This run uses the IHP SG13G2 PDK with a modified .lib file. The gates' delay, capacitance and power values were changed, so the results differ from those of the original IHP SG13G2. The other PDK files (.lef, .gds, wire RC) are unchanged.

**config.mk**
```make
export PLATFORM = ihp-sg13g2
export DESIGN_NAME = vend_dispense_sched_flat
export DESIGN_NICKNAME = d
export VERILOG_FILES = /design/src/rtl/vend_pkg.sv /design/src/rtl/vend_dispense_sched_if.sv /design/src/rtl/vend_rr_arb.sv /design/src/rtl/vend_dispense_sched.sv /design/src/flat_wrapper.sv
export SDC_FILE = /design/constraint.sdc
export NUM_CORES = 1
export LEC_CHECK = 0
export BUFFER_PORTS_ARGS = -buffer_cell sg13g2_buf_4
export CORE_AREA = 25 25 88 91
export CTS_BUF_LIST = sg13g2_buf_4
export DETAILED_ROUTE_END_ITERATION = 6
export DIE_AREA = 0 0 113 116
export LIB_FILES = /design/modified/sg13g2_stdcell_typ_1p20V_25C.lib
export PLACE_DENSITY = 0.85
export SLEW_MARGIN = 25
export SYNTH_ARGS = -nofsm -noshare
export SYNTH_HDL_FRONTEND = slang
export SYNTH_SLANG_ARGS = --single-unit
```
**constraint.sdc**
```tcl
create_clock -name clk -period 2.8 [get_ports clk]
set_input_delay 0.14 -clock clk [delete_from_list [all_inputs] [get_ports clk]]
set_output_delay 0.14 -clock clk [all_outputs]
set_load 0.01 [all_outputs]
```
**src/rtl/vend_pkg.sv**
```systemverilog
// Shared definitions for the tea/coffee dispense scheduler: item codes,
// FSM state encoding and the panel-index width helper.
package vend_pkg;

    localparam logic ITEM_TEA    = 1'b0;
    localparam logic ITEM_COFFEE = 1'b1;

    typedef enum logic [1:0] {
        ST_IDLE  = 2'd0,
        ST_CHECK = 2'd1,
        ST_BUSY  = 2'd2,
        ST_FAULT = 2'd3
    } state_t;

    // Panel index width, never narrower than one bit.
    function automatic int idx_w(input int n);
        return (n > 1) ? $clog2(n) : 1;
    endfunction

endpackage

```
**src/rtl/vend_dispense_sched_if.sv**
```systemverilog
// Order handshake from the panels and the start/done handshake to the
// dispenser, bundled for the scheduler port list.
interface vend_dispense_sched_if #(
    parameter int N_PANELS = 2
);
    localparam int IDX_W = vend_pkg::idx_w(N_PANELS);

    // Handshake rules: a panel raises ord_valid[i] with a stable ord_item[i]
    // and holds both until exactly one of ord_ready[i] / ord_reject[i] pulses
    // for one cycle. disp_start pulses once per accepted order; disp_item and
    // disp_panel stay valid until the scheduler returns to idle. disp_done is a
    // one-cycle completion pulse that only counts while a dispense is running.
    logic [N_PANELS-1:0] ord_valid;
    logic [N_PANELS-1:0] ord_item;
    logic [N_PANELS-1:0] ord_ready;
    logic [N_PANELS-1:0] ord_reject;
    logic                disp_start;
    logic                disp_item;
    logic [IDX_W-1:0]    disp_panel;
    logic                disp_done;

    modport master (
        output ord_valid, ord_item, disp_done,
        input  ord_ready, ord_reject, disp_start, disp_item, disp_panel
    );

    modport slave (
        input  ord_valid, ord_item, disp_done,
        output ord_ready, ord_reject, disp_start, disp_item, disp_panel
    );

endinterface

```
**src/rtl/vend_rr_arb.sv**
```systemverilog
// Combinational round-robin arbiter: grants the first requester at or after
// the pointer, wrapping around the panel count.
module vend_rr_arb #(
    parameter int N_PANELS = 2,
    parameter int IDX_W    = 1
) (
    input  logic [N_PANELS-1:0] req,
    input  logic [IDX_W-1:0]    ptr,
    output logic [N_PANELS-1:0] gnt,
    output logic [IDX_W-1:0]    gnt_idx
);

    logic             found;
    logic [IDX_W-1:0] cand;

    always_comb begin
        gnt     = '0;
        gnt_idx = '0;
        found   = 1'b0;
        cand    = '0;
        for (int i = 0; i < N_PANELS; i++) begin
            cand = IDX_W'((int'(ptr) + i) % N_PANELS);
            if (!found && req[cand]) begin
                found      = 1'b1;
                gnt[cand]  = 1'b1;
                gnt_idx    = cand;
            end
        end
    end

endmodule

```
**src/rtl/vend_dispense_sched.sv**
```systemverilog
// Shares one dispense mechanism between several panels: round-robin order
// arbitration, stock tracking with out-of-stock rejection, and a watchdog.
module vend_dispense_sched
    import vend_pkg::*;
#(
    parameter int N_PANELS     = 2,
    parameter int STOCK_W      = 2,
    parameter int DISP_TIMEOUT = 15
) (
    input  logic                   clk,
    input  logic                   rst,
    vend_dispense_sched_if.slave   bus,
    input  logic                   refill,
    input  logic [STOCK_W-1:0]     tea_loaded,
    input  logic [STOCK_W-1:0]     coffee_loaded,
    input  logic                   fault_clr,
    output logic                   fault,
    output logic [STOCK_W-1:0]     tea_available,
    output logic [STOCK_W-1:0]     coffee_available,
    output state_t                 dbg_state
);

    localparam int IDX_W = idx_w(N_PANELS);
    localparam int CNT_W = $clog2(DISP_TIMEOUT + 1);

    state_t              state_q, state_d;
    logic [STOCK_W-1:0]  tea_q, tea_d, coffee_q, coffee_d;
    logic [IDX_W-1:0]    ptr_q, ptr_d;
    logic [CNT_W-1:0]    cnt_q, cnt_d;
    logic [IDX_W-1:0]    win_idx_q, win_idx_d;
    logic                win_item_q, win_item_d;
    logic [N_PANELS-1:0] ready_d, reject_d;
    logic                start_d;
    logic                disp_item_q, disp_item_d;
    logic [IDX_W-1:0]    disp_panel_q, disp_panel_d;
    logic                fault_q, fault_d;

    logic [N_PANELS-1:0] gnt;
    logic [IDX_W-1:0]    gnt_idx;
    logic [STOCK_W-1:0]  sel_stock;
    logic [CNT_W-1:0]    cnt_inc;
    logic [IDX_W-1:0]    ptr_next;

    vend_rr_arb #(
        .N_PANELS (N_PANELS),
        .IDX_W    (IDX_W)
    ) u_arb (
        .req     (bus.ord_valid),
        .ptr     (ptr_q),
        .gnt     (gnt),
        .gnt_idx (gnt_idx)
    );

    assign sel_stock = (win_item_q == ITEM_COFFEE) ? coffee_q : tea_q;
    assign cnt_inc   = cnt_q + CNT_W'(1);
    assign ptr_next  = (win_idx_q == IDX_W'(N_PANELS - 1)) ? '0 : win_idx_q + IDX_W'(1);

    always_ff @(posedge clk) begin
        if (!rst) state_q <= ST_IDLE;
        else      state_q <= state_d;
    end

    always_comb begin
        state_d      = state_q;
        tea_d        = tea_q;
        coffee_d     = coffee_q;
        ptr_d        = ptr_q;
        cnt_d        = cnt_q;
        win_idx_d    = win_idx_q;
        win_item_d   = win_item_q;
        ready_d      = '0;
        reject_d     = '0;
        start_d      = 1'b0;
        disp_item_d  = disp_item_q;
        disp_panel_d = disp_panel_q;
        fault_d      = fault_q;
        case (state_q)
            ST_IDLE: begin
                if (refill) begin
                    tea_d    = tea_loaded;
                    coffee_d = coffee_loaded;
                end else if (|bus.ord_valid) begin
                    win_idx_d  = gnt_idx;
                    win_item_d = |(gnt & bus.ord_item);
                    state_d    = ST_CHECK;
                end
            end
            ST_CHECK: begin
                ptr_d = ptr_next;
                if (sel_stock == '0) begin
                    reject_d[win_idx_q] = 1'b1;
                    state_d             = ST_IDLE;
                end else begin
                    ready_d[win_idx_q] = 1'b1;
                    start_d            = 1'b1;
                    disp_item_d        = win_item_q;
                    disp_panel_d       = win_idx_q;
                    cnt_d              = '0;
                    state_d            = ST_BUSY;
                    if (win_item_q == ITEM_COFFEE) coffee_d = coffee_q - STOCK_W'(1);
                    else                           tea_d    = tea_q - STOCK_W'(1);
                end
            end
            ST_BUSY: begin
                // Completion beats the watchdog when both land on the same cycle.
                if (bus.disp_done) begin
                    state_d      = ST_IDLE;
                    cnt_d        = '0;
                    disp_item_d  = 1'b0;
                    disp_panel_d = '0;
                end else begin
                    cnt_d = cnt_inc;
                    if (cnt_inc == CNT_W'(DISP_TIMEOUT)) begin
                        state_d = ST_FAULT;
                        fault_d = 1'b1;
                    end
                end
            end
            ST_FAULT: begin
                if (fault_clr) begin
                    state_d      = ST_IDLE;
                    fault_d      = 1'b0;
                    cnt_d        = '0;
                    disp_item_d  = 1'b0;
                    disp_panel_d = '0;
                end
            end
            default: state_d = ST_IDLE;
        endcase
    end

    always_ff @(posedge clk) begin
        if (!rst) begin
            tea_q          <= '0;
            coffee_q       <= '0;
            ptr_q          <= '0;
            cnt_q          <= '0;
            win_idx_q      <= '0;
            win_item_q     <= 1'b0;
            bus.ord_ready  <= '0;
            bus.ord_reject <= '0;
            bus.disp_start <= 1'b0;
            disp_item_q    <= 1'b0;
            disp_panel_q   <= '0;
            fault_q        <= 1'b0;
        end else begin
            tea_q          <= tea_d;
            coffee_q       <= coffee_d;
            ptr_q          <= ptr_d;
            cnt_q          <= cnt_d;
            win_idx_q      <= win_idx_d;
            win_item_q     <= win_item_d;
            bus.ord_ready  <= ready_d;
            bus.ord_reject <= reject_d;
            bus.disp_start <= start_d;
            disp_item_q    <= disp_item_d;
            disp_panel_q   <= disp_panel_d;
            fault_q        <= fault_d;
        end
    end

    assign bus.disp_item    = disp_item_q;
    assign bus.disp_panel   = disp_panel_q;
    assign fault            = fault_q;
    assign tea_available    = tea_q;
    assign coffee_available = coffee_q;
    assign dbg_state        = state_q;

endmodule
```
**src/flat_wrapper.sv**
```systemverilog
// flat-port wrapper written by rule: the top's interface ports become plain ports
module vend_dispense_sched_flat import vend_pkg::*;
#(
    parameter int N_PANELS     = 2,
    parameter int STOCK_W      = 2,
    parameter int DISP_TIMEOUT = 15
)
  (clk, rst, refill, tea_loaded, coffee_loaded, fault_clr, fault, tea_available, coffee_available, dbg_state, bus_ord_valid, bus_ord_item, bus_disp_done, bus_ord_ready, bus_ord_reject, bus_disp_start, bus_disp_item, bus_disp_panel);
  vend_dispense_sched_if #(.N_PANELS(N_PANELS)) bus_i ();
  input  logic clk;
  input  logic rst;
  input  logic refill;
  input  logic [STOCK_W-1:0] tea_loaded;
  input  logic [STOCK_W-1:0] coffee_loaded;
  input  logic fault_clr;
  output logic fault;
  output logic [STOCK_W-1:0] tea_available;
  output logic [STOCK_W-1:0] coffee_available;
  output state_t dbg_state;
  input wire logic [$bits(bus_i.ord_valid)-1:0] bus_ord_valid;
  input wire logic [$bits(bus_i.ord_item)-1:0] bus_ord_item;
  input wire logic [$bits(bus_i.disp_done)-1:0] bus_disp_done;
  output wire logic [$bits(bus_i.ord_ready)-1:0] bus_ord_ready;
  output wire logic [$bits(bus_i.ord_reject)-1:0] bus_ord_reject;
  output wire logic [$bits(bus_i.disp_start)-1:0] bus_disp_start;
  output wire logic [$bits(bus_i.disp_item)-1:0] bus_disp_item;
  output wire logic [$bits(bus_i.disp_panel)-1:0] bus_disp_panel;
  assign bus_i.ord_valid = bus_ord_valid;
  assign bus_i.ord_item = bus_ord_item;
  assign bus_i.disp_done = bus_disp_done;
  assign bus_ord_ready = bus_i.ord_ready;
  assign bus_ord_reject = bus_i.ord_reject;
  assign bus_disp_start = bus_i.disp_start;
  assign bus_disp_item = bus_i.disp_item;
  assign bus_disp_panel = bus_i.disp_panel;
  vend_dispense_sched #(.N_PANELS(N_PANELS), .STOCK_W(STOCK_W), .DISP_TIMEOUT(DISP_TIMEOUT)) u_core (.clk(clk), .rst(rst), .bus(bus_i), .refill(refill), .tea_loaded(tea_loaded), .coffee_loaded(coffee_loaded), .fault_clr(fault_clr), .fault(fault), .tea_available(tea_available), .coffee_available(coffee_available), .dbg_state(dbg_state));
endmodule
```
**ihp-sg13g2_excerpts/config.mk**
```make
# From ihp-sg13g2/config.mk (excerpt)
# The design's config.mk overrides what is set with ?=.
export DONT_USE_CELLS += \
sg13g2_lgcp_1 \
sg13g2_sighold \
sg13g2_slgcp_1 \
sg13g2_dfrbp_2
export IO_PLACER_V ?= Metal2
export IO_PLACER_H ?= Metal3
export MIN_ROUTING_LAYER    ?= Metal2
export MAX_ROUTING_LAYER    ?= Metal5
```
**ihp-sg13g2_excerpts/tech.lef**
```lef
# From ihp-sg13g2/lef/sg13g2_tech.lef (excerpt)
LAYER Metal2
  TYPE ROUTING ;
  DIRECTION VERTICAL ;
  PITCH 0.48 ;
  WIDTH 0.20 ;
END Metal2
LAYER Metal3
  TYPE ROUTING ;
  DIRECTION HORIZONTAL ;
  PITCH 0.42 ;
  WIDTH 0.20 ;
END Metal3
LAYER Metal4
  TYPE ROUTING ;
  DIRECTION VERTICAL ;
  PITCH 0.48 ;
  WIDTH 0.20 ;
END Metal4
LAYER Metal5
  TYPE ROUTING ;
  DIRECTION HORIZONTAL ;
  PITCH 0.42 ;
  WIDTH 0.20 ;
END Metal5
# From ihp-sg13g2/lef/sg13g2_stdcell.lef (excerpt)
SITE CoreSite
  CLASS CORE ;
  SIZE 0.48 BY 3.78 ;
END CoreSite
```
**ihp-sg13g2_excerpts/setRC.tcl**
```tcl
# From ihp-sg13g2/setRC.tcl (excerpt)
# Resistance in kohm and capacitance in pF, per um of wire. Final timing uses extracted values instead.
set_layer_rc -layer Metal2 -resistance 2.53519E-03 -capacitance 1.69121E-04
set_layer_rc -layer Metal3 -resistance 1.54329E-03 -capacitance 1.82832E-04
set_layer_rc -layer Metal4 -resistance 6.31424E-04 -capacitance 1.66454E-04
set_layer_rc -layer Metal5 -resistance 6.84051E-04 -capacitance 8.57431E-05
set_wire_rc -signal -resistance 2.07259E-03 -capacitance 1.73072E-04
set_wire_rc -clock -resistance 2.48603E-03 -capacitance 1.44812E-04
```
**ihp-sg13g2_excerpts/modified/cells.lib**
```liberty
/* modified .lib: these are not the original PDK's values */
/* An excerpt, not the whole library; the values are the modified ones that the flow read. It holds,
   for a selection of cell families, the type with the most total area after synthesis (run 1). Some
   cells of the worst setup path after layout (run 1) are included. Some of that path's arcs have
   their delay table, with only the index points near the path's slews and loads. Further tables are
   examples, with their first few index points only. Other cells, attributes and tables are omitted.
   */
/* /design/modified/sg13g2_stdcell_typ_1p20V_25C.lib (modified) */
library (sg13g2_stdcell_typ_1p20V_25C) {
  delay_model : table_lookup;
  capacitive_load_unit (1,pf);
  leakage_power_unit : "1pW";
  time_unit : "1ns";
  voltage_unit : "1V";
  nom_voltage : 1.2;
  power_lut_template (POWER_7x7ds1) {
    variable_1 : input_transition_time;
    variable_2 : total_output_net_capacitance;
  }
  lu_table_template (TIMING_DELAY_7x7ds1) {
    variable_1 : input_net_transition;
    variable_2 : total_output_net_capacitance;
  }
  power_lut_template (passive_POWER_7x1ds1) {
    variable_1 : input_transition_time;
  }
  cell (sg13g2_a21oi_1) {
    area : 9.072;
    cell_leakage_power : 81.2787;
    pin (Y) {
      direction : "output";
      function : "!((A1*A2)+B1)";
      max_capacitance : 0.3;
      timing () {
        related_pin : "A1";
        timing_sense : negative_unate;
        timing_type : combinational;
        cell_rise (TIMING_DELAY_7x7ds1) {
          index_1 ("0.0186, 0.0966, 0.174");
          index_2 ("0.001, 0.0234, 0.039");
          values ( \
            "0.041281, 0.157259, 0.236488", \
            "0.0639301, 0.185823, 0.265425", \
            "0.0763282, 0.209838, 0.290453" \
          );
        }
      }
      internal_power () {
        related_pin : "B1";
        rise_power (POWER_7x7ds1) {
          index_1 ("0.0186, 0.0966, 0.174");
          index_2 ("0.001, 0.0234, 0.039");
          values ( \
            "0.00182997, 0.00219508, 0.0021614", \
            "0.00178146, 0.00199201, 0.0020312", \
            "0.00190712, 0.00192954, 0.0019781" \
          );
        }
      }
    }
    pin (A1) {
      direction : "input";
      capacitance : 0.0039181;
    }
    pin (A2) {
      direction : "input";
      capacitance : 0.00396434;
    }
    pin (B1) {
      direction : "input";
      capacitance : 0.00374178;
    }
  }
  cell (sg13g2_and2_1) {
    area : 9.072;
    cell_leakage_power : 88.0704;
    pin (X) {
      direction : "output";
      function : "(A*B)";
      max_capacitance : 0.3;
      timing () {
        related_pin : "A";
        timing_sense : positive_unate;
        timing_type : combinational;
        cell_rise (TIMING_DELAY_7x7ds1) {
          index_1 ("0.0186, 0.0966, 0.174");
          index_2 ("0.001, 0.0234, 0.039");
          values ( \
            "0.0881757, 0.179659, 0.237784", \
            "0.130988, 0.223766, 0.28179", \
            "0.159083, 0.252959, 0.311284" \
          );
        }
      }
    }
    pin (A) {
      direction : "input";
      capacitance : 0.00261884;
    }
    pin (B) {
      direction : "input";
      capacitance : 0.0026122;
    }
  }
  cell (sg13g2_buf_1) {
    area : 7.2576;
    pin (X) {
      direction : "output";
      function : "A";
      max_capacitance : 0.3;
      timing () {
        related_pin : "A";
        timing_sense : positive_unate;
        timing_type : combinational;
        cell_rise (TIMING_DELAY_7x7ds1) {
          index_1 ("0.174, 0.3294");
          index_2 ("0.0234, 0.039, 0.0648");
          values ( \
            "0.263, 0.330088, 0.44087", \
            "0.312164, 0.379126, 0.489407" \
          );
        }
      }
    }
    pin (A) {
      direction : "input";
      capacitance : 0.00341772;
    }
  }
  cell (sg13g2_buf_8) {
    area : 23.5872;
    cell_leakage_power : 477.956;
    pin (X) {
      direction : "output";
      function : "A";
      max_capacitance : 2.4;
      internal_power () {
        related_pin : "A";
        rise_power (POWER_7x7ds1) {
          index_1 ("0.0186, 0.0966, 0.174");
          index_2 ("0.001, 0.1872, 0.312");
          values ( \
            "0.0516684, 0.0575777, 0.0578766", \
            "0.0506506, 0.0547396, 0.0561534", \
            "0.0512866, 0.0538838, 0.0542066" \
          );
        }
      }
    }
    pin (A) {
      direction : "input";
      capacitance : 0.0129343;
    }
  }
  cell (sg13g2_dfrbpq_1) {
    area : 48.9888;
    cell_leakage_power : 428.833;
    pin (Q) {
      direction : "output";
      function : "IQ";
      max_capacitance : 0.3;
      timing () {
        related_pin : "CLK";
        timing_sense : non_unate;
        timing_type : rising_edge;
        cell_rise (TIMING_DELAY_7x7ds1) {
          index_1 ("0.0186, 0.0966");
          index_2 ("0.001, 0.0234, 0.039");
          values ( \
            "0.193827, 0.274729, 0.328441", \
            "0.240415, 0.32203, 0.375886" \
          );
        }
      }
    }
    pin (CLK) {
      direction : "input";
      capacitance : 0.00315744;
      internal_power () {
        rise_power (passive_POWER_7x1ds1) {
          index_1 ("0.0186, 0.0966, 0.174");
          values ( \
            "0.0135876, 0.0131124, 0.0131449" \
          );
        }
      }
    }
    pin (D) {
      direction : "input";
      capacitance : 0.00161837;
    }
    pin (RESET_B) {
      direction : "input";
      capacitance : 0.00579879;
    }
    ff (IQ,IQN) {
      clear : "RESET_B'";
      clocked_on : "CLK";
      next_state : "D";
    }
  }
  cell (sg13g2_inv_1) {
    area : 5.4432;
    cell_leakage_power : 33.3917;
    pin (Y) {
      direction : "output";
      function : "!(A)";
      max_capacitance : 0.3;
    }
    pin (A) {
      direction : "input";
      capacitance : 0.00418648;
    }
  }
  cell (sg13g2_inv_2) {
    area : 7.2576;
    pin (Y) {
      direction : "output";
      function : "!(A)";
      max_capacitance : 0.6;
      timing () {
        related_pin : "A";
        timing_sense : negative_unate;
        timing_type : combinational;
        cell_fall (TIMING_DELAY_7x7ds1) {
          index_1 ("0.174, 0.3294");
          index_2 ("0.001, 0.0468, 0.078");
          values ( \
            "0.0494065, 0.173868, 0.224954", \
            "0.0620227, 0.232157, 0.297865" \
          );
        }
      }
    }
    pin (A) {
      direction : "input";
      capacitance : 0.00828532;
    }
  }
  cell (sg13g2_mux2_1) {
    area : 18.144;
    cell_leakage_power : 187.218;
    pin (X) {
      direction : "output";
      function : "(!S*A0)+(S*A1)";
      max_capacitance : 0.3;
      timing () {
        related_pin : "A0";
        timing_sense : positive_unate;
        timing_type : combinational;
        cell_rise (TIMING_DELAY_7x7ds1) {
          index_1 ("0.0186, 0.0966");
          index_2 ("0.001, 0.0234, 0.039");
          values ( \
            "0.0762072, 0.144328, 0.187146", \
            "0.110464, 0.178905, 0.221816" \
          );
        }
      }
    }
    pin (A0) {
      direction : "input";
      capacitance : 0.00336447;
    }
    pin (A1) {
      direction : "input";
      capacitance : 0.00349038;
    }
    pin (S) {
      direction : "input";
      capacitance : 0.00611088;
    }
  }
  cell (sg13g2_nand2_1) {
    area : 7.2576;
    pin (Y) {
      direction : "output";
      function : "!(A*B)";
      max_capacitance : 0.3;
      timing () {
        related_pin : "B";
        timing_sense : negative_unate;
        timing_type : combinational;
        cell_fall (TIMING_DELAY_7x7ds1) {
          index_1 ("0.0186, 0.0966, 0.174");
          index_2 ("0.001, 0.0234, 0.039");
          values ( \
            "0.0455792, 0.166628, 0.249417", \
            "0.0776027, 0.214578, 0.298386", \
            "0.0961626, 0.255267, 0.343203" \
          );
        }
      }
    }
    pin (A) {
      direction : "input";
      capacitance : 0.00435775;
    }
    pin (B) {
      direction : "input";
      capacitance : 0.00449696;
    }
  }
  cell (sg13g2_nand3_1) {
    area : 9.072;
    cell_leakage_power : 79.3382;
    pin (Y) {
      direction : "output";
      function : "!(A*B*C)";
      max_capacitance : 0.3;
    }
    pin (A) {
      direction : "input";
      capacitance : 0.00434845;
    }
    pin (B) {
      direction : "input";
      capacitance : 0.00454433;
    }
    pin (C) {
      direction : "input";
      capacitance : 0.00449855;
    }
  }
  cell (sg13g2_nor2_1) {
    area : 7.2576;
    cell_leakage_power : 73.8019;
    pin (Y) {
      direction : "output";
      function : "!(A+B)";
      max_capacitance : 0.3;
    }
    pin (A) {
      direction : "input";
      capacitance : 0.00304068;
    }
    pin (B) {
      direction : "input";
      capacitance : 0.00291906;
    }
  }
  cell (sg13g2_nor3_1) {
    area : 9.072;
    pin (Y) {
      direction : "output";
      function : "!(A+B+C)";
      max_capacitance : 0.3;
      timing () {
        related_pin : "C";
        timing_sense : negative_unate;
        timing_type : combinational;
        cell_rise (TIMING_DELAY_7x7ds1) {
          index_1 ("0.174, 0.3294");
          index_2 ("0.001, 0.0234");
          values ( \
            "0.107001, 0.350368", \
            "0.132567, 0.416762" \
          );
        }
      }
    }
    pin (A) {
      direction : "input";
      capacitance : 0.00301098;
    }
    pin (B) {
      direction : "input";
      capacitance : 0.00302226;
    }
    pin (C) {
      direction : "input";
      capacitance : 0.00289876;
    }
  }
  cell (sg13g2_o21ai_1) {
    area : 9.072;
    cell_leakage_power : 65.8528;
    pin (Y) {
      direction : "output";
      function : "!((A1+A2)*B1)";
      max_capacitance : 0.3;
      timing () {
        related_pin : "A1";
        timing_sense : negative_unate;
        timing_type : combinational;
        cell_rise (TIMING_DELAY_7x7ds1) {
          index_1 ("0.0186, 0.0966, 0.174");
          index_2 ("0.001, 0.0234, 0.039");
          values ( \
            "0.0855571, 0.286243, 0.42366", \
            "0.122046, 0.327721, 0.4655", \
            "0.145772, 0.363219, 0.501503" \
          );
        }
      }
    }
    pin (A1) {
      direction : "input";
      capacitance : 0.00492246;
    }
    pin (A2) {
      direction : "input";
      capacitance : 0.00487728;
    }
    pin (B1) {
      direction : "input";
      capacitance : 0.00468606;
    }
  }
  cell (sg13g2_or2_1) {
    area : 9.072;
    cell_leakage_power : 102.257;
    pin (X) {
      direction : "output";
      function : "(A+B)";
      max_capacitance : 0.3;
      timing () {
        related_pin : "A";
        timing_sense : positive_unate;
        timing_type : combinational;
        cell_rise (TIMING_DELAY_7x7ds1) {
          index_1 ("0.0186, 0.0966");
          index_2 ("0.001, 0.0234, 0.039");
          values ( \
            "0.0845501, 0.183511, 0.248661", \
            "0.140296, 0.240042, 0.305271" \
          );
        }
      }
    }
    pin (A) {
      direction : "input";
      capacitance : 0.00251812;
    }
    pin (B) {
      direction : "input";
      capacitance : 0.00234306;
    }
  }
  cell (sg13g2_tiehi) {
    area : 7.2576;
    cell_leakage_power : 33.6783;
    pin (L_HI) {
      direction : "output";
      function : "1";
    }
  }
  cell (sg13g2_xnor2_1) {
    area : 14.5152;
    cell_leakage_power : 183.081;
    pin (Y) {
      direction : "output";
      function : "!(A^B)";
      max_capacitance : 0.3;
      timing () {
        related_pin : "A";
        timing_sense : non_unate;
        timing_type : combinational;
        cell_rise (TIMING_DELAY_7x7ds1) {
          index_1 ("0.0186, 0.0966, 0.174");
          index_2 ("0.001, 0.0234");
          values ( \
            "0.0658193, 0.225562", \
            "0.0991447, 0.264485", \
            "0.119847, 0.298104" \
          );
        }
      }
    }
    pin (A) {
      direction : "input";
      capacitance : 0.00567801;
    }
    pin (B) {
      direction : "input";
      capacitance : 0.00513919;
    }
  }
}
```
Results with the modified .lib:
=== Word level (Yosys, flattened, before mapping) ===
Index checks and enable logic that the tools add are counted.

* Input port bits: 13
* Logic and storage cells: 112
* Flip-flop bits (word level): 21
* Output and inout bits: 14

* Muxes and demuxes: 46
* Equal/unequal tests: 15
* $add $sub $neg: 5
* Bitwise operators: 5
* $lt $le $gt $ge: 6
* Reductions and logical operators: 22

{| class="wikitable"
|+ Operators by type and width
! operator !! number
|-
| $mux W2 || 15
|-
| $reduce_and A4 Y1 || 5
|-
| $mux W1 || 18
|-
| $ne A2 B2 Y1 const B || 7
|-
| $mux W4 || 3
|-
| $pmux W4 S3 || 1
|-
| $reduce_and A3 Y1 || 3
|-
| $pmux W2 S2 || 2
|-
| $pmux W2 S4 || 1
|-
| $lt A1 B2 Y1 const B || 3
|-
| $ne A2 B1 Y1 const B || 3
|-
| $pmux W1 S3 || 2
|-
| $add A4 B1 Y4 const B || 1
|-
| $eq A2 B2 Y1 const B || 2
|-
| $eq A4 B4 Y1 const B || 1
|-
| $logic_and A1 B1 Y1 || 4
|-
| $logic_not A2 Y1 || 2
|-
| $reduce_bool A2 Y1 || 2
|-
| $reduce_or A2 Y1 || 2
|-
| $sub A2 B1 Y2 const B || 2
|-
| $demux W1 S1 || 3
|-
| $ge A1 B1 Y1 const B || 3
|-
| $ne A3 B2 Y1 const B || 1
|-
| $not A1 Y1 || 3
|-
| 9 further kinds || 10
|}

=== Logic depth before layout (Yosys ltp) ===
Gate-level depths: netlist (run 1).

* Depth in word-level cells: 9
* Depth in mapped cells: 5
* Mapped depth without buffers: 4

=== Cells and area by module ===
From an unflattened synthesis (run 1), not the netlist that was laid out.

* Cells, all modules: 124
* Area total of the unflattened synthesis: 1975.6 µm²

{| class="wikitable"
|+ By module, submodules not included
! module !! cells each !! times used !! area each (µm²)
|-
| vend_dispense_sched || 119 || 1 || 1935.7
|-
| vend_rr_arb || 5 || 1 || 39.9
|}

=== Worst setup path after synthesis (run 1) ===
No wires, ideal clock.

* Path kind: reg2reg
* From: register u_core.state_q[0], in the netlist u_core.dbg_state[0]
* To: register u_core.coffee_q[0], in the netlist u_core.coffee_available[0]
* Slack: 1.613 ns
* Required time: 2.653 ns
* Data arrival time: 1.040 ns
* Setup time: 0.147 ns
* Stages on the path, launching flop included: 6
* Path buffers: 1
* Cell sequence: dfrbpq_1 > buf_8 > nand2_1 > o21ai_1 > a21oi_1 > nor2b_1

* Cells in the longest elaborated chain, start to end: 3
* Elaborated cells between the ends (all ways): 8
* Classes of those cells: eq/ne (4); mux (1); reduce/logical (3)

{| class="wikitable"
|+ Ends and longest elaborated chain
! element !! line !! RTL
|-
| start, declared || vend_dispense_sched.sv:26 || <nowiki>state_t state_q, state_d;</nowiki>
|-
| start signal, assigned || vend_dispense_sched.sv:60 || <nowiki>else state_q <= state_d;</nowiki>
|-
| $eq A2 B1 Y1 or $logic_not A2 Y1 (tied branches) || vend_dispense_sched.sv:77 || <nowiki>case (state_q)</nowiki>
|-
| $ne A2 B2 Y1 (no line) (tied with other cells) || n/a ||
|-
| $reduce_and A4 Y1 (no line) || n/a ||
|-
| end signal, assigned || vend_dispense_sched.sv:148 || <nowiki>coffee_q <= coffee_d;</nowiki>
|-
| end, declared || vend_dispense_sched.sv:27 || <nowiki>logic [STOCK_W-1:0] tea_q, tea_d, coffee_q, coffee_d;</nowiki>
|}

Several ways; a longest one is shown, not always the timed one.
A chain may end at the register's enable or synchronous reset.

=== Final worst setup path (run 1) ===
* From: register u_core.state_q[0], in the netlist u_core.dbg_state[0]
* To: register, netlist name u_core.bus.ord_ready[0]

* Cells in the longest elaborated chain, start to end: 3

{| class="wikitable"
|+ Ends and longest elaborated chain
! element !! line
|-
| $eq A2 B1 Y1 || vend_dispense_sched.sv:77
|-
| $not A1 Y1 (no line) || n/a
|-
| $reduce_or A3 Y1 (no line) || n/a
|}

Every way passes these cells.

=== The excerpt's cells in the synthesized netlist (run 1) ===
{| class="wikitable"
|+ Cells by type
! library cell !! number !! total area (µm²)
|-
| dfrbpq_1 || 21 || 1028.8
|-
| a21oi_1 || 14 || 127.0
|-
| buf_8 || 3 || 70.8
|-
| nor2_1 || 9 || 65.3
|-
| nand3_1 || 7 || 63.5
|-
| o21ai_1 || 7 || 63.5
|-
| nand2_1 || 8 || 58.1
|-
| mux2_1 || 3 || 54.4
|-
| inv_1 || 9 || 49.0
|-
| nor3_1 || 5 || 45.4
|-
| and2_1 || 3 || 27.2
|-
| or2_1 || 3 || 27.2
|-
| xnor2_1 || 1 || 14.5
|-
| inv_2 || 1 || 7.3
|-
| tiehi || 1 || 7.3
|-
| other types (14) || 37 || 424.4
|-
| all cells || 132 || 2133.6
|}

=== Worst setup path after layout (run 1), arc by arc ===
Extracted parasitics: loads include the wires, and delays are computed at the effective capacitance, not at the whole load.

* Path kind: reg2reg
* Clock arrival at the launching flip-flop: 0.3297 ns

{| class="wikitable"
|+ Arcs
! library cell !! timing arc !! transitions !! wire delay to the input (ns) !! input slew (ns) !! output load (pF) !! arc delay (ns) !! output arrival (ns)
|-
| dfrbpq_1 || CLK->Q || rise->rise || 0.0000 || 0.0697 || 0.0390 || 0.3589 || 0.6886
|-
| buf_1 || A->X || rise->rise || 0.0004 || 0.2020 || 0.0358 || 0.3252 || 1.0142
|-
| inv_2 || A->Y || rise->fall || 0.0002 || 0.2341 || 0.0272 || 0.1354 || 1.1498
|-
| buf_1 || A->X || fall->fall || 0.0001 || 0.1045 || 0.0309 || 0.2479 || 1.3978
|-
| nor2_2 || A->Y || fall->rise || 0.0002 || 0.1564 || 0.0207 || 0.1610 || 1.5590
|-
| nand2_1 || B->Y || rise->fall || 0.0000 || 0.1432 || 0.0148 || 0.1813 || 1.7404
|-
| nor3_1 || C->Y || fall->rise || 0.0001 || 0.1944 || 0.0045 || 0.1491 || 1.8895
|}

* Data arrival time: 1.8896 ns
* Required time: 2.9567 ns
* Slack: 1.0671 ns

Results with the modified .lib:
==> impl_results.md, run 1 <==
- Run status: completed
- Clock edge transition at the registers on the reported setup and hold paths: 0.07 ns
- Final Setup Violations: 0
- Die boundary height: 116 µm
- Final count of hold timing violations: 0
- Later-pin clock latency in the skew report: around 0.33 ns
- Routed Antenna Nets: 0
- Global-route wire length before repair: 6.61 mm
- Die area: between 10000 and 15000 µm²
- Total of flip-flops plus latches after synthesis: 21
- Comb pwr share: 0.112
- Placeable core region: about 4000 µm²
- Final Non-Filler Cells: 190
- Required time of the worst setup path: approximately 3.0 ns
- Ratio of total power to cell area: 287 nW/µm²
- Root buffer selected by CTS: sg13g2_buf_4
- X dimension of the die: 113 µm
- Number of sinks driven by the clock tree: 21
- Register area: 1030 µm²
- Max Clock Skew: 0.00245 ns
- Vias per inst: 5.62
- Final Power: 0.781 mW
- Layout cell share with drive strength beyond 1: 0.200
- Total half-perimeter wirelength after legalization and detailed placement: 3.35 mm
- Syn Inst Count: 132
- Cell with the most instances on the worst path: sg13g2_buf_1
- Cell area after technology mapping: 2130 µm²
- Arr. time, crit path: 1.89 ns
- Total wire length after detailed routing: about 4.1 mm
- DRC violation count after routing: 0
- YS warnings: 1
- Gp weighted congestion: 0.498
- Total of hold buffers inserted after clock tree synthesis: 0
- Min setup slack post-route: 1.07 ns
- Worst hold-check path type: in2reg
- Count of TritonRoute iterations in the first routing pass: 5
- Int Power: 0.650 mW
- Global route total overflow: 0
- Slew at the pin with the worst max-slew slack: 0.337 ns
- Max_cap viols: 0
- Fill cells: roughly 210
- Net switching power: between 0.1 and 0.15 mW
- Slew headroom: 0.866
- Avg Cell Area, Syn: 16.2 µm²
- Number of tap cells inserted: 0
- CTS tree: done
- Critical Path Start: u_core.dbg_state[0]
- Part of the Yosys area used for sequential elements: 0.482
- Largest area contributor in the netlist: sg13g2_dfrbpq_1
- Leakage power total: 60.8 nW
- Hold path startpoint: fault_clr
- Number of max-fanout violations in the final report: 0
- Cells traversed along the worst timing path: buf_1, inv_2, buf_1, nor2_2, nand2_1, nor3_1
- TritonCTS buffer count: 5
- Pin count of the biggest net entering global routing: 9
- Footprint of the multi-input gates: 962 µm²
- Worst-path maximum fanout: 7
- Total Negative Setup Slacks: 0 ns
- Synth-to-Final Area Change: 27.6%
- Area of placed instances: 2630 µm²
- Count of input and output buffers: 26
- Number of vias after detailed routing: 1067
- RSZ-0062 raised after global routing: false
- Longest Clk Path Bufs: 2
- Launching element type of the critical path: flip-flop
- Number of inserted diodes: 0
- Launching point of the worst reg2reg path: u_core.dbg_state[0]
- H-Tree Depth: 2
- Worst stage delay on the critical path: around 0.36 ns
- Number of buffers inserted to repair setup after CTS: 0
- Post-cts resize count: 0
- Critical Path Sink Type: flip-flop
- Antenna violations before repair: 0
- Critical path's slowest cell: sg13g2_dfrbpq_1
- Pre-CTS setup slack: 1.10 ns
- Initial standard-cell utilization of the core: 0.532
- Sequential fraction of design power: 0.666
- Row Count: 17
- Worst voltage drop across the vdd grid: 0.00180 V
- Final period util: 0.619
- Synth unique cells: 29
- Global-route total usage across every layer: 0.0463
- Top cell type's share of synthesized area: 0.482
- Number of global-route vias before repair: 1088
- Crit Path Category: reg2reg
- Average routed wire per standard cell: 21.4 µm
- Clock Power Share: 0.222
- Leading cell types by total area after synthesis: sg13g2_dfrbpq_1 48%, sg13g2_a21oi_1 6.0%, sg13g2_buf_8 3.3%
- Post-layout min period: 1.73 ns
- Number of cells after detailed placement: 182
- Final-stage net count: 202
- DR iter-0 viols: between 100 and 150
- Final Slew Violations: 0
- Top-level port count: 27
- Reg2Reg Setup Slack: ~1.1 ns
- Finished layout cell area: about 2700 µm²
- Max Fclk: 0.577 GHz
- Switching share of power: 0.168
## Yosys cell counts
cell	instances
sg13g2_a21o_1	2
sg13g2_a21oi_1	14
sg13g2_a221oi_1	2
sg13g2_a22oi_1	4
sg13g2_and2_1	3
sg13g2_and3_1	1
sg13g2_buf_2	1
sg13g2_buf_8	3
sg13g2_dfrbpq_1	21
sg13g2_inv_1	9
sg13g2_inv_2	1
sg13g2_mux2_1	3
sg13g2_nand2_1	8
sg13g2_nand2b_1	6
sg13g2_nand2b_2	1
sg13g2_nand3_1	7
sg13g2_nand3b_1	2
sg13g2_nand4_1	4
sg13g2_nor2_1	9
sg13g2_nor2_2	3
sg13g2_nor2b_1	5
sg13g2_nor3_1	5
sg13g2_nor4_1	3
sg13g2_nor4_2	2
sg13g2_o21ai_1	7
sg13g2_or2_1	3
sg13g2_or3_1	1
sg13g2_tiehi	1
sg13g2_xnor2_1	1
## path summary, 6_finish.rpt
| check | endpoint | depth (start not counted) |
|---|---|---|
| worst max-delay path | u_core.bus.ord_ready[0] | 6 |
| worst min-delay path | u_core.fault | 2 |
| worst max register to register | u_core.bus.ord_ready[0] | 6 |
| worst min register to register | u_core.bus.ord_reject[0] | 1 |
## registers in the layout, indices dropped and copies added (netlist names)
signal,count
u_core.dbg_state,2
u_core.bus.disp_start,1
u_core.bus.disp_panel,1
u_core.win_item_q,1
u_core.bus.ord_reject,2
u_core.coffee_available,2
u_core.tea_available,2
u_core.cnt_q,4
u_core.ptr_q,1
u_core.fault,1
u_core.bus.ord_ready,2
u_core.bus.disp_item,1
u_core.win_idx_q,1
## cell families (layout without fill, tap and decap cells)
group                     after synthesis  count (layout)  share of synthesized area
other                                   1              21                    0.00340
AOI/OAI and AO/OA                      29              29                      0.135
muxes                                   3               3                     0.0255
xor gates and xnor gates                1               1                    0.00680
and+or+nand+nor                        63              63                      0.283
DFF                                    21              21                      0.482
buffers and inverters                  14              52                     0.0638
## worst max-delay path: cells and delay by family (launching register included)
kind	cells	cell delay (ns)
AND/OR/NAND/NOR	3	0.49
buffers and inverters	3	0.72
flip-flops	1	0.36
## power groups by stage
stage | combinational (mW) | clock (mW) | sequential [mW]
final | 0.0877 | 0.173 | 0.520
after detailed placement | 0.0871 | 0 | 0.531
after floorplan | 0.0530 | 0 | 0.530
after CTS | 0.0876 | 0.179 | 0.520
after global placement | 0.0854 | 0 | 0.530
after global routing | 0.0961 | 0.193 | 0.520
## cell type report
type / instances / area share
Clock buffer: 5 / 0.0266
Clock inverter: 3 / 0.00600
Inverter: 10 / 0.0207
Multi-Input combinational cell: 96 / 0.353
Sequential cell: 21 / 0.378
Tie cell: 21 / 0.0560
Timing Repair Buffer: 34 / 0.160
## cells in the final DEF, fill, tap and decap left out
cell type | netlist | routed
sg13g2_nor2b_1 | 5 | 5
sg13g2_nor2_2 | 3 | 3
sg13g2_nor2_1 | 9 | 9
sg13g2_xnor2_1 | 1 | 1
sg13g2_a22oi_1 | 4 | 4
sg13g2_inv_2 | 1 | 1
sg13g2_o21ai_1 | 7 | 7
sg13g2_and2_1 | 3 | 3
sg13g2_nand3b_1 | 2 | 2
sg13g2_nand2_1 | 8 | 8
sg13g2_and3_1 | 1 | 1
sg13g2_a21oi_1 | 14 | 14
sg13g2_nand3_1 | 7 | 7
sg13g2_or3_1 | 1 | 1
sg13g2_nor3_1 | 5 | 5
sg13g2_nand4_1 | 4 | 4
sg13g2_a221oi_1 | 2 | 2
sg13g2_tiehi | 1 | 21
sg13g2_nand2b_2 | 1 | 1
sg13g2_buf_4 | 0 | 31
sg13g2_nor4_1 | 3 | 3
sg13g2_nand2b_1 | 6 | 6
sg13g2_dfrbpq_1 | 21 | 21
sg13g2_mux2_1 | 3 | 3
sg13g2_or2_1 | 3 | 3
sg13g2_inv_1 | 9 | 12
sg13g2_a21o_1 | 2 | 2
sg13g2_buf_1 | 0 | 8
sg13g2_nor4_2 | 2 | 2
## metrics by stage
| stage | util | hold WS [ns] |
|---|---|---|
| final | 0.679 | 0.0427 |
| after CTS | 0.679 | 0.0310 |
| after global placement | 0.657 | 0.329 |
| after floorplan | - | 0.231 |
| after global routing | 0.679 | 0.0226 |
| after detailed placement | 0.657 | 0.344 |
## routing by layer
metal,global-route usage,wire [µm],vias up
Metal2,0.126,2300,463
Metal5,0,0,-
Metal3,0.0655,1640,28
Metal4,0,139,0
Metal1,-,-,576
(Power assumes the default switching activity.)
==> run 2: changes to the inputs <==
--- a/config.mk
+++ b/config.mk
@@ -5,13 +5,14 @@
 export SDC_FILE = /design/constraint.sdc
 export NUM_CORES = 1
 export LEC_CHECK = 0
+export ABC_AREA = 1
 export BUFFER_PORTS_ARGS = -buffer_cell sg13g2_buf_4
 export CORE_AREA = 25 25 88 91
 export CTS_BUF_LIST = sg13g2_buf_4
 export DETAILED_ROUTE_END_ITERATION = 6
 export DIE_AREA = 0 0 113 116
 export LIB_FILES = /design/modified/sg13g2_stdcell_typ_1p20V_25C.lib
-export PLACE_DENSITY = 0.85
+export PLACE_DENSITY = 0.82
 export SLEW_MARGIN = 25
 export SYNTH_ARGS = -nofsm -noshare
 export SYNTH_HDL_FRONTEND = slang
==> constraint.sdc (replaced) <==
create_clock -name clk -period 1.6 [get_ports clk]
set_input_delay 0.08 -clock clk [delete_from_list [all_inputs] [get_ports clk]]
set_output_delay 0.08 -clock clk [all_outputs]
set_load 0.01 [all_outputs]
Results with the modified .lib:
==> run 2 against run 1 <==
Against the previous run:
- area after synthesis decreased by 5.3%
- clock-buffer cell count unchanged
- non-clock buffer count decreased by 2
- die area stayed put
- final area decreased by 1.3%
- critical path depth is 1 higher
- worst hold slack got worse by 0.0044 ns
- flip-flop and latch count did not move
- clock power up 77%
==> impl_results.md, run 2 <==
- Antenna violations before repair: 0 (unchanged)
- Launching point of the worst reg2reg path: u_core.dbg_state[0]
- Max Clock Skew: 0.00860 ns (+0.00614 ns)
- End point of the critical path: u_core.coffee_available[0]
- Crit Path Category: reg2reg
- Part of the Yosys area used for sequential elements: 0.509 (+0.0268)
- Sequential fraction of design power: 0.600 (-0.066)
- Min setup slack post-route: 0.172 ns (-0.895 ns)
- Slew at the pin with the worst max-slew slack: 0.300 ns (-0.0373 ns)
- Switching share of power: 0.218 (+0.0501)
- Cell area after technology mapping: 2020 µm² (-5.3%)
- Pin count of the biggest net entering global routing: 9 (unchanged)
- Final period util: 0.893 (+0.274)
- Top cell type's share of synthesized area: 0.509 (+0.0268)
- Number of sinks driven by the clock tree: 21 (unchanged)
- Critical Path Start: u_core.dbg_state[0]
- Most instantiated library cell after synthesis: sg13g2_nor2_1
- YS warnings: 1 (unchanged)
- Routed wl Metal3: 1.57 mm (-4.3%)
- Commonest cells in the synthesized netlist: 33 x sg13g2_nor2_1, 23 x sg13g2_inv_1, 21 x sg13g2_dfrbpq_1
- Final Setup Violations: 0 (unchanged)
- Logic depth of the worst register-to-register path: 7 (+1)
- Root buffer selected by CTS: sg13g2_buf_4
- Worst hold-check path type: in2reg
- Final count of hold timing violations: 0 (unchanged)
- Required time of the worst setup path: 1.78 ns (-1.18 ns)
- Number of cells after detailed placement: 193 (+6.0%)
- RSZ-0062 raised after global routing: false
- Global route total overflow: 0 (unchanged)
- Comb pwr share: 0.220 (+0.108)
- Vias per inst: 5.00 (-11%)
- Number of global-route vias before repair: 1047 (-3.8%)
- Top-level port count: 27 (unchanged)
- Clock edge transition at the registers on the reported setup and hold paths: 0.08 ns (about the same)
- Cell with the most instances on the worst path: sg13g2_a21oi_1
- Fill cells: 208 (+0.48%)
- Die area: 13100 µm² (unchanged)
- Critical Path Sink Type: flip-flop
- Row Count: 17 (unchanged)
- Hold path startpoint: refill
- Worst path bufs/invs: 2 (-1)
- Layout cell share with drive strength beyond 1: 0.187 (-0.0128)
- Count of TritonRoute iterations in the first routing pass: 4 (-1)
- Max_cap viols: 0 (unchanged)
- Total of flip-flops plus latches after synthesis: 21 (unchanged)
- Worst voltage drop across the vdd grid: 0.00473 V (+160%)
- Pre-CTS setup slack: 0.226 ns (-0.873 ns)
- Reg2Reg Setup Slack: 0.17 ns (-0.90 ns)
- Post-cts resize count: 0 (unchanged)
- Worst Hold Slack: 0.0382 ns (-0.00441 ns)
- Global-route wire length before repair: 6.47 mm (-2.1%)
- Leading cell type in the layout, fill and taps excluded: sg13g2_nor2_1
- Syn Inst Count: 144 (+9.1%)
- Int Power: 1.33 mW (+100%)
- DR iter-0 viols: 75 (-34%)
- Total Negative Setup Slacks: 0 ns (unchanged)
- Post-layout min period: 1.43 ns (-0.305 ns)
- Clock Power Share: 0.180 (-0.042)
- Launching element type of the critical path: flip-flop
- Final Non-Filler Cells: 203 (+6.8%)
- Amount of wire on Metal4 after detailed routing: 103 µm (-26%)
- RR Endpoint: u_core.coffee_available[0]
- Main flop type after synthesis: sg13g2_dfrbpq_1
- Average routed wire per standard cell: 19.4 µm (-9.3%)
- Cells traversed along the worst timing path: inv_4, nor2_2, inv_1, nor2_1, a21oi_1, a21oi_1, nor2b_1
- Avg Cell Area, Syn: 14.0 µm² (-13%)
- Number of cells on the critical path: 7 (+1)
- Most frequent cells in the layout: 33 x sg13g2_nor2_1, 31 x sg13g2_buf_4, 26 x sg13g2_inv_1
- Final Slew Violations: 0 (unchanged)
- Gp weighted congestion: 0.510 (+2.3%)
- Total wire length after detailed routing: 3.95 mm (-3.1%)
- TritonCTS buffer count: 5 (unchanged)
- Largest register FFs: 4 (unchanged)
- Run status: completed
- Register with the highest flop count: u_core.cnt_q
- Longest Clk Path Bufs: 2 (unchanged)
- Ratio of total power to cell area: 633 nW/µm² (+120%)
- Count of input and output buffers: 26 (unchanged)
- Leading cell types by total area after synthesis: sg13g2_dfrbpq_1 51%, sg13g2_nor2_1 12%, sg13g2_a21oi_1 9.0%
- Synth unique cells: 21 (-28%)
- Critical path's slowest cell: sg13g2_dfrbpq_1
- Slew headroom: 0.880 (+0.0149)
- Arr. time, crit path: 1.61 ns (-0.28 ns)
- Post-route Metal2 wirelength: 2.28 mm (-0.91%)
- Final Power: 1.70 mW (+120%)
- Global-route total usage across every layer: 0.0465 (+0.000235)
- Largest area contributor in the netlist: sg13g2_dfrbpq_1
- Placeable core region: 4010 µm² (unchanged)
- Net switching power: 0.371 mW (+180%)
- Max Fclk: 0.700 GHz (+21%)
- Number of max-fanout violations in the final report: 0 (unchanged)
- Dominant delay contributor by cell family on the critical path: flip-flops
- Die boundary height: 116 µm (unchanged)
- Routed Antenna Nets: 0 (unchanged)
- Leakage power total: 62.4 nW (+2.7%)
- Number of vias after detailed routing: 1014 (-5.0%)
- Number of inserted diodes: 0 (unchanged)
- Number of tap cells inserted: 0 (unchanged)
- Total half-perimeter wirelength after legalization and detailed placement: 3.25 mm (-2.9%)
- H-Tree Depth: 2 (unchanged)
- Later-pin clock latency in the skew report: 0.34 ns (about the same)
- DRC violation count after routing: 0 (unchanged)
- Initial standard-cell utilization of the core: 0.504 (-0.0281)
- X dimension of the die: 113 µm (unchanged)
- Final-stage net count: 215 (+6.4%)
- Worst stage delay on the critical path: 0.43 ns (+0.07 ns)
- Synth-to-Final Area Change: 32.9%
- CTS tree: done
- Worst-path maximum fanout: 8 (+1)
run 2: cell types whose count changed after synthesis, sizes merged, moves of 4 or more:
cell	delta
nor2	+23
nor3	+9
o21ai	-5
inv	+15
a21oi	+6
nor2b	+5
nand2b	-6
nand4	-4
nor4	-5
nand3	-5
run 2: cell type report:
type | count | area, µm² | share of cell area
clock buffers | 5 | 72.6 | 0.0270
tie cells | 21 | 152 | 0.0567
flip-flops and latches | 21 | 1030 | 0.383
clock inverters | 3 | 16.3 | 0.00608
multi-input cells | 96 | 835 | 0.311
repair buffers | 32 | 439 | 0.163
inverters | 25 | 143 | 0.0533
run 2: worst min path at each step:
stage	to	slack [ns]	depth (start not counted)
final	u_core.win_idx_q	0.04	4
after CTS	u_core.win_idx_q	0.03	4
after global placement	u_core.win_item_q	0.33	3
after floorplan	u_core.bus.ord_reject[0]	0.21	2
after detailed placement	u_core.win_item_q	0.34	3
after global routing	u_core.win_idx_q	0.05	4
run 2: timing repair:
item                      in CTS  in global routing
hold buffers                   2                  0
hold endpoints to repair       3                  0
setup buffers                  0                  0
run 2: cell families after synthesis:
group | count (synthesis) | synth area share
flops | 21 | 0.509
buf+inv | 26 | 0.0745
simple gates | 70 | 0.289
xor+xnor | 1 | 0.00718
other cells | 1 | 0.00359
compound gates | 25 | 0.117
run 2: routing by layer:
metal   GRT usage  share of wire  vias up
Metal1          -              -      573
Metal2      0.122           0.58      423
Metal3     0.0677           0.40       18
Metal4    0.00141          0.026        0
Metal5          0              0        -
run 2: stage by stage:
step	util	instance area [µm²]
6_report	0.670	2690
4_1_cts	0.670	2690
3_5_place_dp	0.640	2570
5_1_grt	0.670	2690
2_1_floorplan	-	2170
3_3_place_gp	0.640	2570
run 2: worst reg2reg max path, stage delays in order (launching register included):
cell and delay (ns):
sg13g2_dfrbpq_1 0.43, sg13g2_inv_4 0.08, sg13g2_nor2_2 0.18, sg13g2_inv_1 0.21, sg13g2_nor2_1 0.12, sg13g2_a21oi_1 0.05, sg13g2_a21oi_1 0.08, sg13g2_nor2b_1 0.12
run 2: power by group through the flow:
stage	logic [mW]	clock network, mW	registers [mW]
finish	0.375	0.306	1.02
global route	0.419	0.343	1.02
CTS	0.378	0.317	1.02
detailed placement	0.372	0	1.04
global placement	0.364	0	1.04
floorplan	0.216	0	1.04
==> run 3: changes to the inputs <==
--- a/config.mk
+++ b/config.mk
@@ -13,6 +13,7 @@
 export DIE_AREA = 0 0 113 116
 export LIB_FILES = /design/modified/sg13g2_stdcell_typ_1p20V_25C.lib
 export PLACE_DENSITY = 0.82
+export SETUP_SLACK_MARGIN = 0.3
 export SLEW_MARGIN = 25
 export SYNTH_ARGS = -nofsm -noshare
 export SYNTH_HDL_FRONTEND = slang
Results with the modified .lib:
==> run 3 against run 2 <==
Against the previous run:
- critical path depth grew 1
- die area stayed put
- flip-flop and latch count unchanged
- cell count rose by 2.0%
- sequential power about the same
- via count is 2.3% higher
- power rose by 2.6%
- routed wire length up 6.1%
- worst hold slack worse by 0.0030 ns
- clock-buffer cell count unchanged
- first-iteration DRC count up 8.0%
- sequential share of layout area shrank 0.60 points
- highest routed layer unchanged
==> impl_results.md, run 3 (synthesized netlist as in run 2, its figures left out) <==
- Area of placed instances: 2570 µm² (unchanged)
- Arr. time, crit path: 1.43 ns (-0.18 ns)
- Global-route wire length before repair: 6.56 mm (+1.3%)
- DRC violation count after routing: 0 (unchanged)
- Post-layout min period: 1.25 ns (-0.182 ns)
- Cell with the most instances on the worst path: sg13g2_nor2_1
- Required time of the worst setup path: 1.79 ns (about the same)
- Row Count: 17 (unchanged)
- Amount of wire on Metal4 after detailed routing: 125 µm (+21%)
- Pin count of the biggest net entering global routing: 9 (unchanged)
- TritonCTS buffer count: 5 (unchanged)
- Final Non-Filler Cells: 207 (+2.0%)
- Longest Clk Path Bufs: 2 (unchanged)
- Die boundary height: 116 µm (unchanged)
- Final-stage net count: 219 (+1.9%)
- Crit Path Category: reg2reg
- Critical Path Sink Type: flip-flop
- Average routed wire per standard cell: 20.2 µm (+4.0%)
- Comb pwr share: 0.237 (+0.017)
- Net switching power: 0.391 mW (+5.4%)
- Register with the highest flop count: u_core.cnt_q
- Leading cell type in the layout, fill and taps excluded: sg13g2_buf_4
- Worst Hold Slack: 0.0353 ns (-0.00297 ns)
- Synth-to-Final Area Change: 36.0%
- Layout cell share with drive strength beyond 1: 0.237 (+0.0495)
- H-Tree Depth: 2 (unchanged)
- Antenna violations before repair: 0 (unchanged)
- Most frequent cells in the layout: 31 x sg13g2_buf_4, 30 x sg13g2_nor2_1, 26 x sg13g2_inv_1
- Number of global-route vias before repair: 1054 (+0.67%)
- Worst hold-check path type: in2reg
- Top-level port count: 27 (unchanged)
- Largest register FFs: 4 (unchanged)
- Clock edge transition at the registers on the reported setup and hold paths: 0.08 ns (about the same)
- Number of vias after detailed routing: 1037 (+2.3%)
- Routed Antenna Nets: 0 (unchanged)
- Worst path bufs/invs: 0 (-2)
- Count of TritonRoute iterations in the first routing pass: 4 (unchanged)
- Final Setup Violations: 0 (unchanged)
- Launching element type of the critical path: flip-flop
- X dimension of the die: 113 µm (unchanged)
- Later-pin clock latency in the skew report: 0.34 ns (about the same)
- Total half-perimeter wirelength after legalization and detailed placement: 3.25 mm (unchanged)
- Final core utilization: 0.686 (+0.0154)
- Final period util: 0.779 (-0.114)
- Max_cap viols: 0 (unchanged)
- Switching share of power: 0.224 (+0.00595)
- Number of max-fanout violations in the final report: 0 (unchanged)
- Leakage power total: 60.9 nW (-2.4%)
- Number of cells after detailed placement: 193 (unchanged)
- Number of tap cells inserted: 0 (unchanged)
- Total wire length after detailed routing: 4.19 mm (+6.1%)
- Final count of hold timing violations: 0 (unchanged)
- Worst-path maximum fanout: 8 (unchanged)
- Number of sinks driven by the clock tree: 21 (unchanged)
- Number of inserted diodes: 0 (unchanged)
- Slew at the pin with the worst max-slew slack: 0.224 ns (-0.0763 ns)
- Global-route total usage across every layer: 0.0471 (+0.000626)
- CTS tree: done
- Run status: completed
- Worst voltage drop across the vdd grid: 0.00497 V (+5.0%)
- Critical path's slowest cell: sg13g2_dfrbpq_1
- Vias per inst: 5.01 (+0.29%)
- Cells traversed along the worst timing path: nor2_1, nor2_1, nor2_2, nor2b_2, nor2b_2, nor2_2, nor2_1, nor3_2
- Routed wl Metal3: 1.61 mm (+3.0%)
- Count of input and output buffers: 26 (unchanged)
- Post-route Metal2 wirelength: 2.45 mm (+7.5%)
- Worst stage delay on the critical path: 0.26 ns (-0.17 ns)
- Finished layout cell area: 2750 µm² (+2.3%)
- Dominant delay contributor by cell family on the critical path: simple AND/OR/NAND/NOR gates
- Total Negative Setup Slacks: 0 ns (unchanged)
- Clock Power Share: 0.176 (-0.004)
- Max Clock Skew: 0.0103 ns (+0.00174 ns)
- Final Slew Violations: 0 (unchanged)
- Root buffer selected by CTS: sg13g2_buf_4
- Placeable core region: 4010 µm² (unchanged)
- Initial standard-cell utilization of the core: 0.504 (unchanged)
- Max Fclk: 0.802 GHz (+15%)
- Sequential fraction of design power: 0.588 (-0.012)
- Global route total overflow: 0 (unchanged)
- Die area: 13100 µm² (unchanged)
- DR iter-0 viols: 81 (+8.0%)
- RSZ-0062 raised after global routing: true
- Gp weighted congestion: 0.510 (unchanged)
- Max Used Layer: Metal4
- Ratio of total power to cell area: 635 nW/µm² (+0.29%)
- Int Power: 1.35 mW (+1.8%)
- Slew headroom: 0.911 (+0.0304)
-- run 3: cell types whose count changed in the layout (fill, tap and decap cells not counted), sizes merged --
cell / change
buf: +4
-- run 3: stage by stage --
stage	power (mW)	worst slack, ns
5_1_grt	1.83	0.238
4_1_cts	1.73	0.323
3_5_place_dp	1.41	0.226
2_1_floorplan	1.25	0.384
6_report	1.75	0.354
3_3_place_gp	1.40	0.281
-- run 3: cell type report --
cell class	instances	area [µm²]
fillers	205	1260
flip-flops and latches	21	1040
inverters	25	143
repair buffers	36	472
clock inverters	3	16.3
multi-input cells	96	856
tie cells	21	152
clock buffers	5	72.6
-- run 3: worst paths after layout --
path                              start                        to  slack (ns)  depth (start not counted)
max reg2reg  u_core.coffee_available[1]     u_core.bus.disp_panel        0.35                          8
min reg2reg            u_core.win_idx_q  u_core.bus.ord_reject[0]        0.40                          1
min                              refill          u_core.win_idx_q        0.04                          4
max          u_core.coffee_available[1]     u_core.bus.disp_panel        0.35                          8
-- run 3: layer usage --
metal / GRT usage / vias up
Metal4: 0.00141 / 0
Metal5: 0 / -
Metal2: 0.124 / 435
Metal3: 0.0683 / 22
Metal1: - / 580
-- run 3: worst register-to-register path, delay by kind of cell (launching register included) --
kind             cells  stage delay (ns)
DFF                  1             0.26
and+or+nand+nor      8             0.84
-- run 3: repair_timing --
item / CTS / global route
pin swaps: 1 / 0
endpoints found under the setup margin: 10 / 10
hold buffers: 2 / 0
hold endpoints to repair: 3 / 0
gates resized for setup: 4 / 7
cloned: 0 / 0
setup buffers: 1 / 3
-- run 3: power by group through the flow --
stage	clock network, mW	registers (mW)	logic, mW
5_1_grt	0.343	1.03	0.458
4_1_cts	0.317	1.03	0.382
2_1_floorplan	0	1.04	0.216
3_3_place_gp	0	1.04	0.364
3_5_place_dp	0	1.04	0.372
6_report	0.307	1.03	0.413
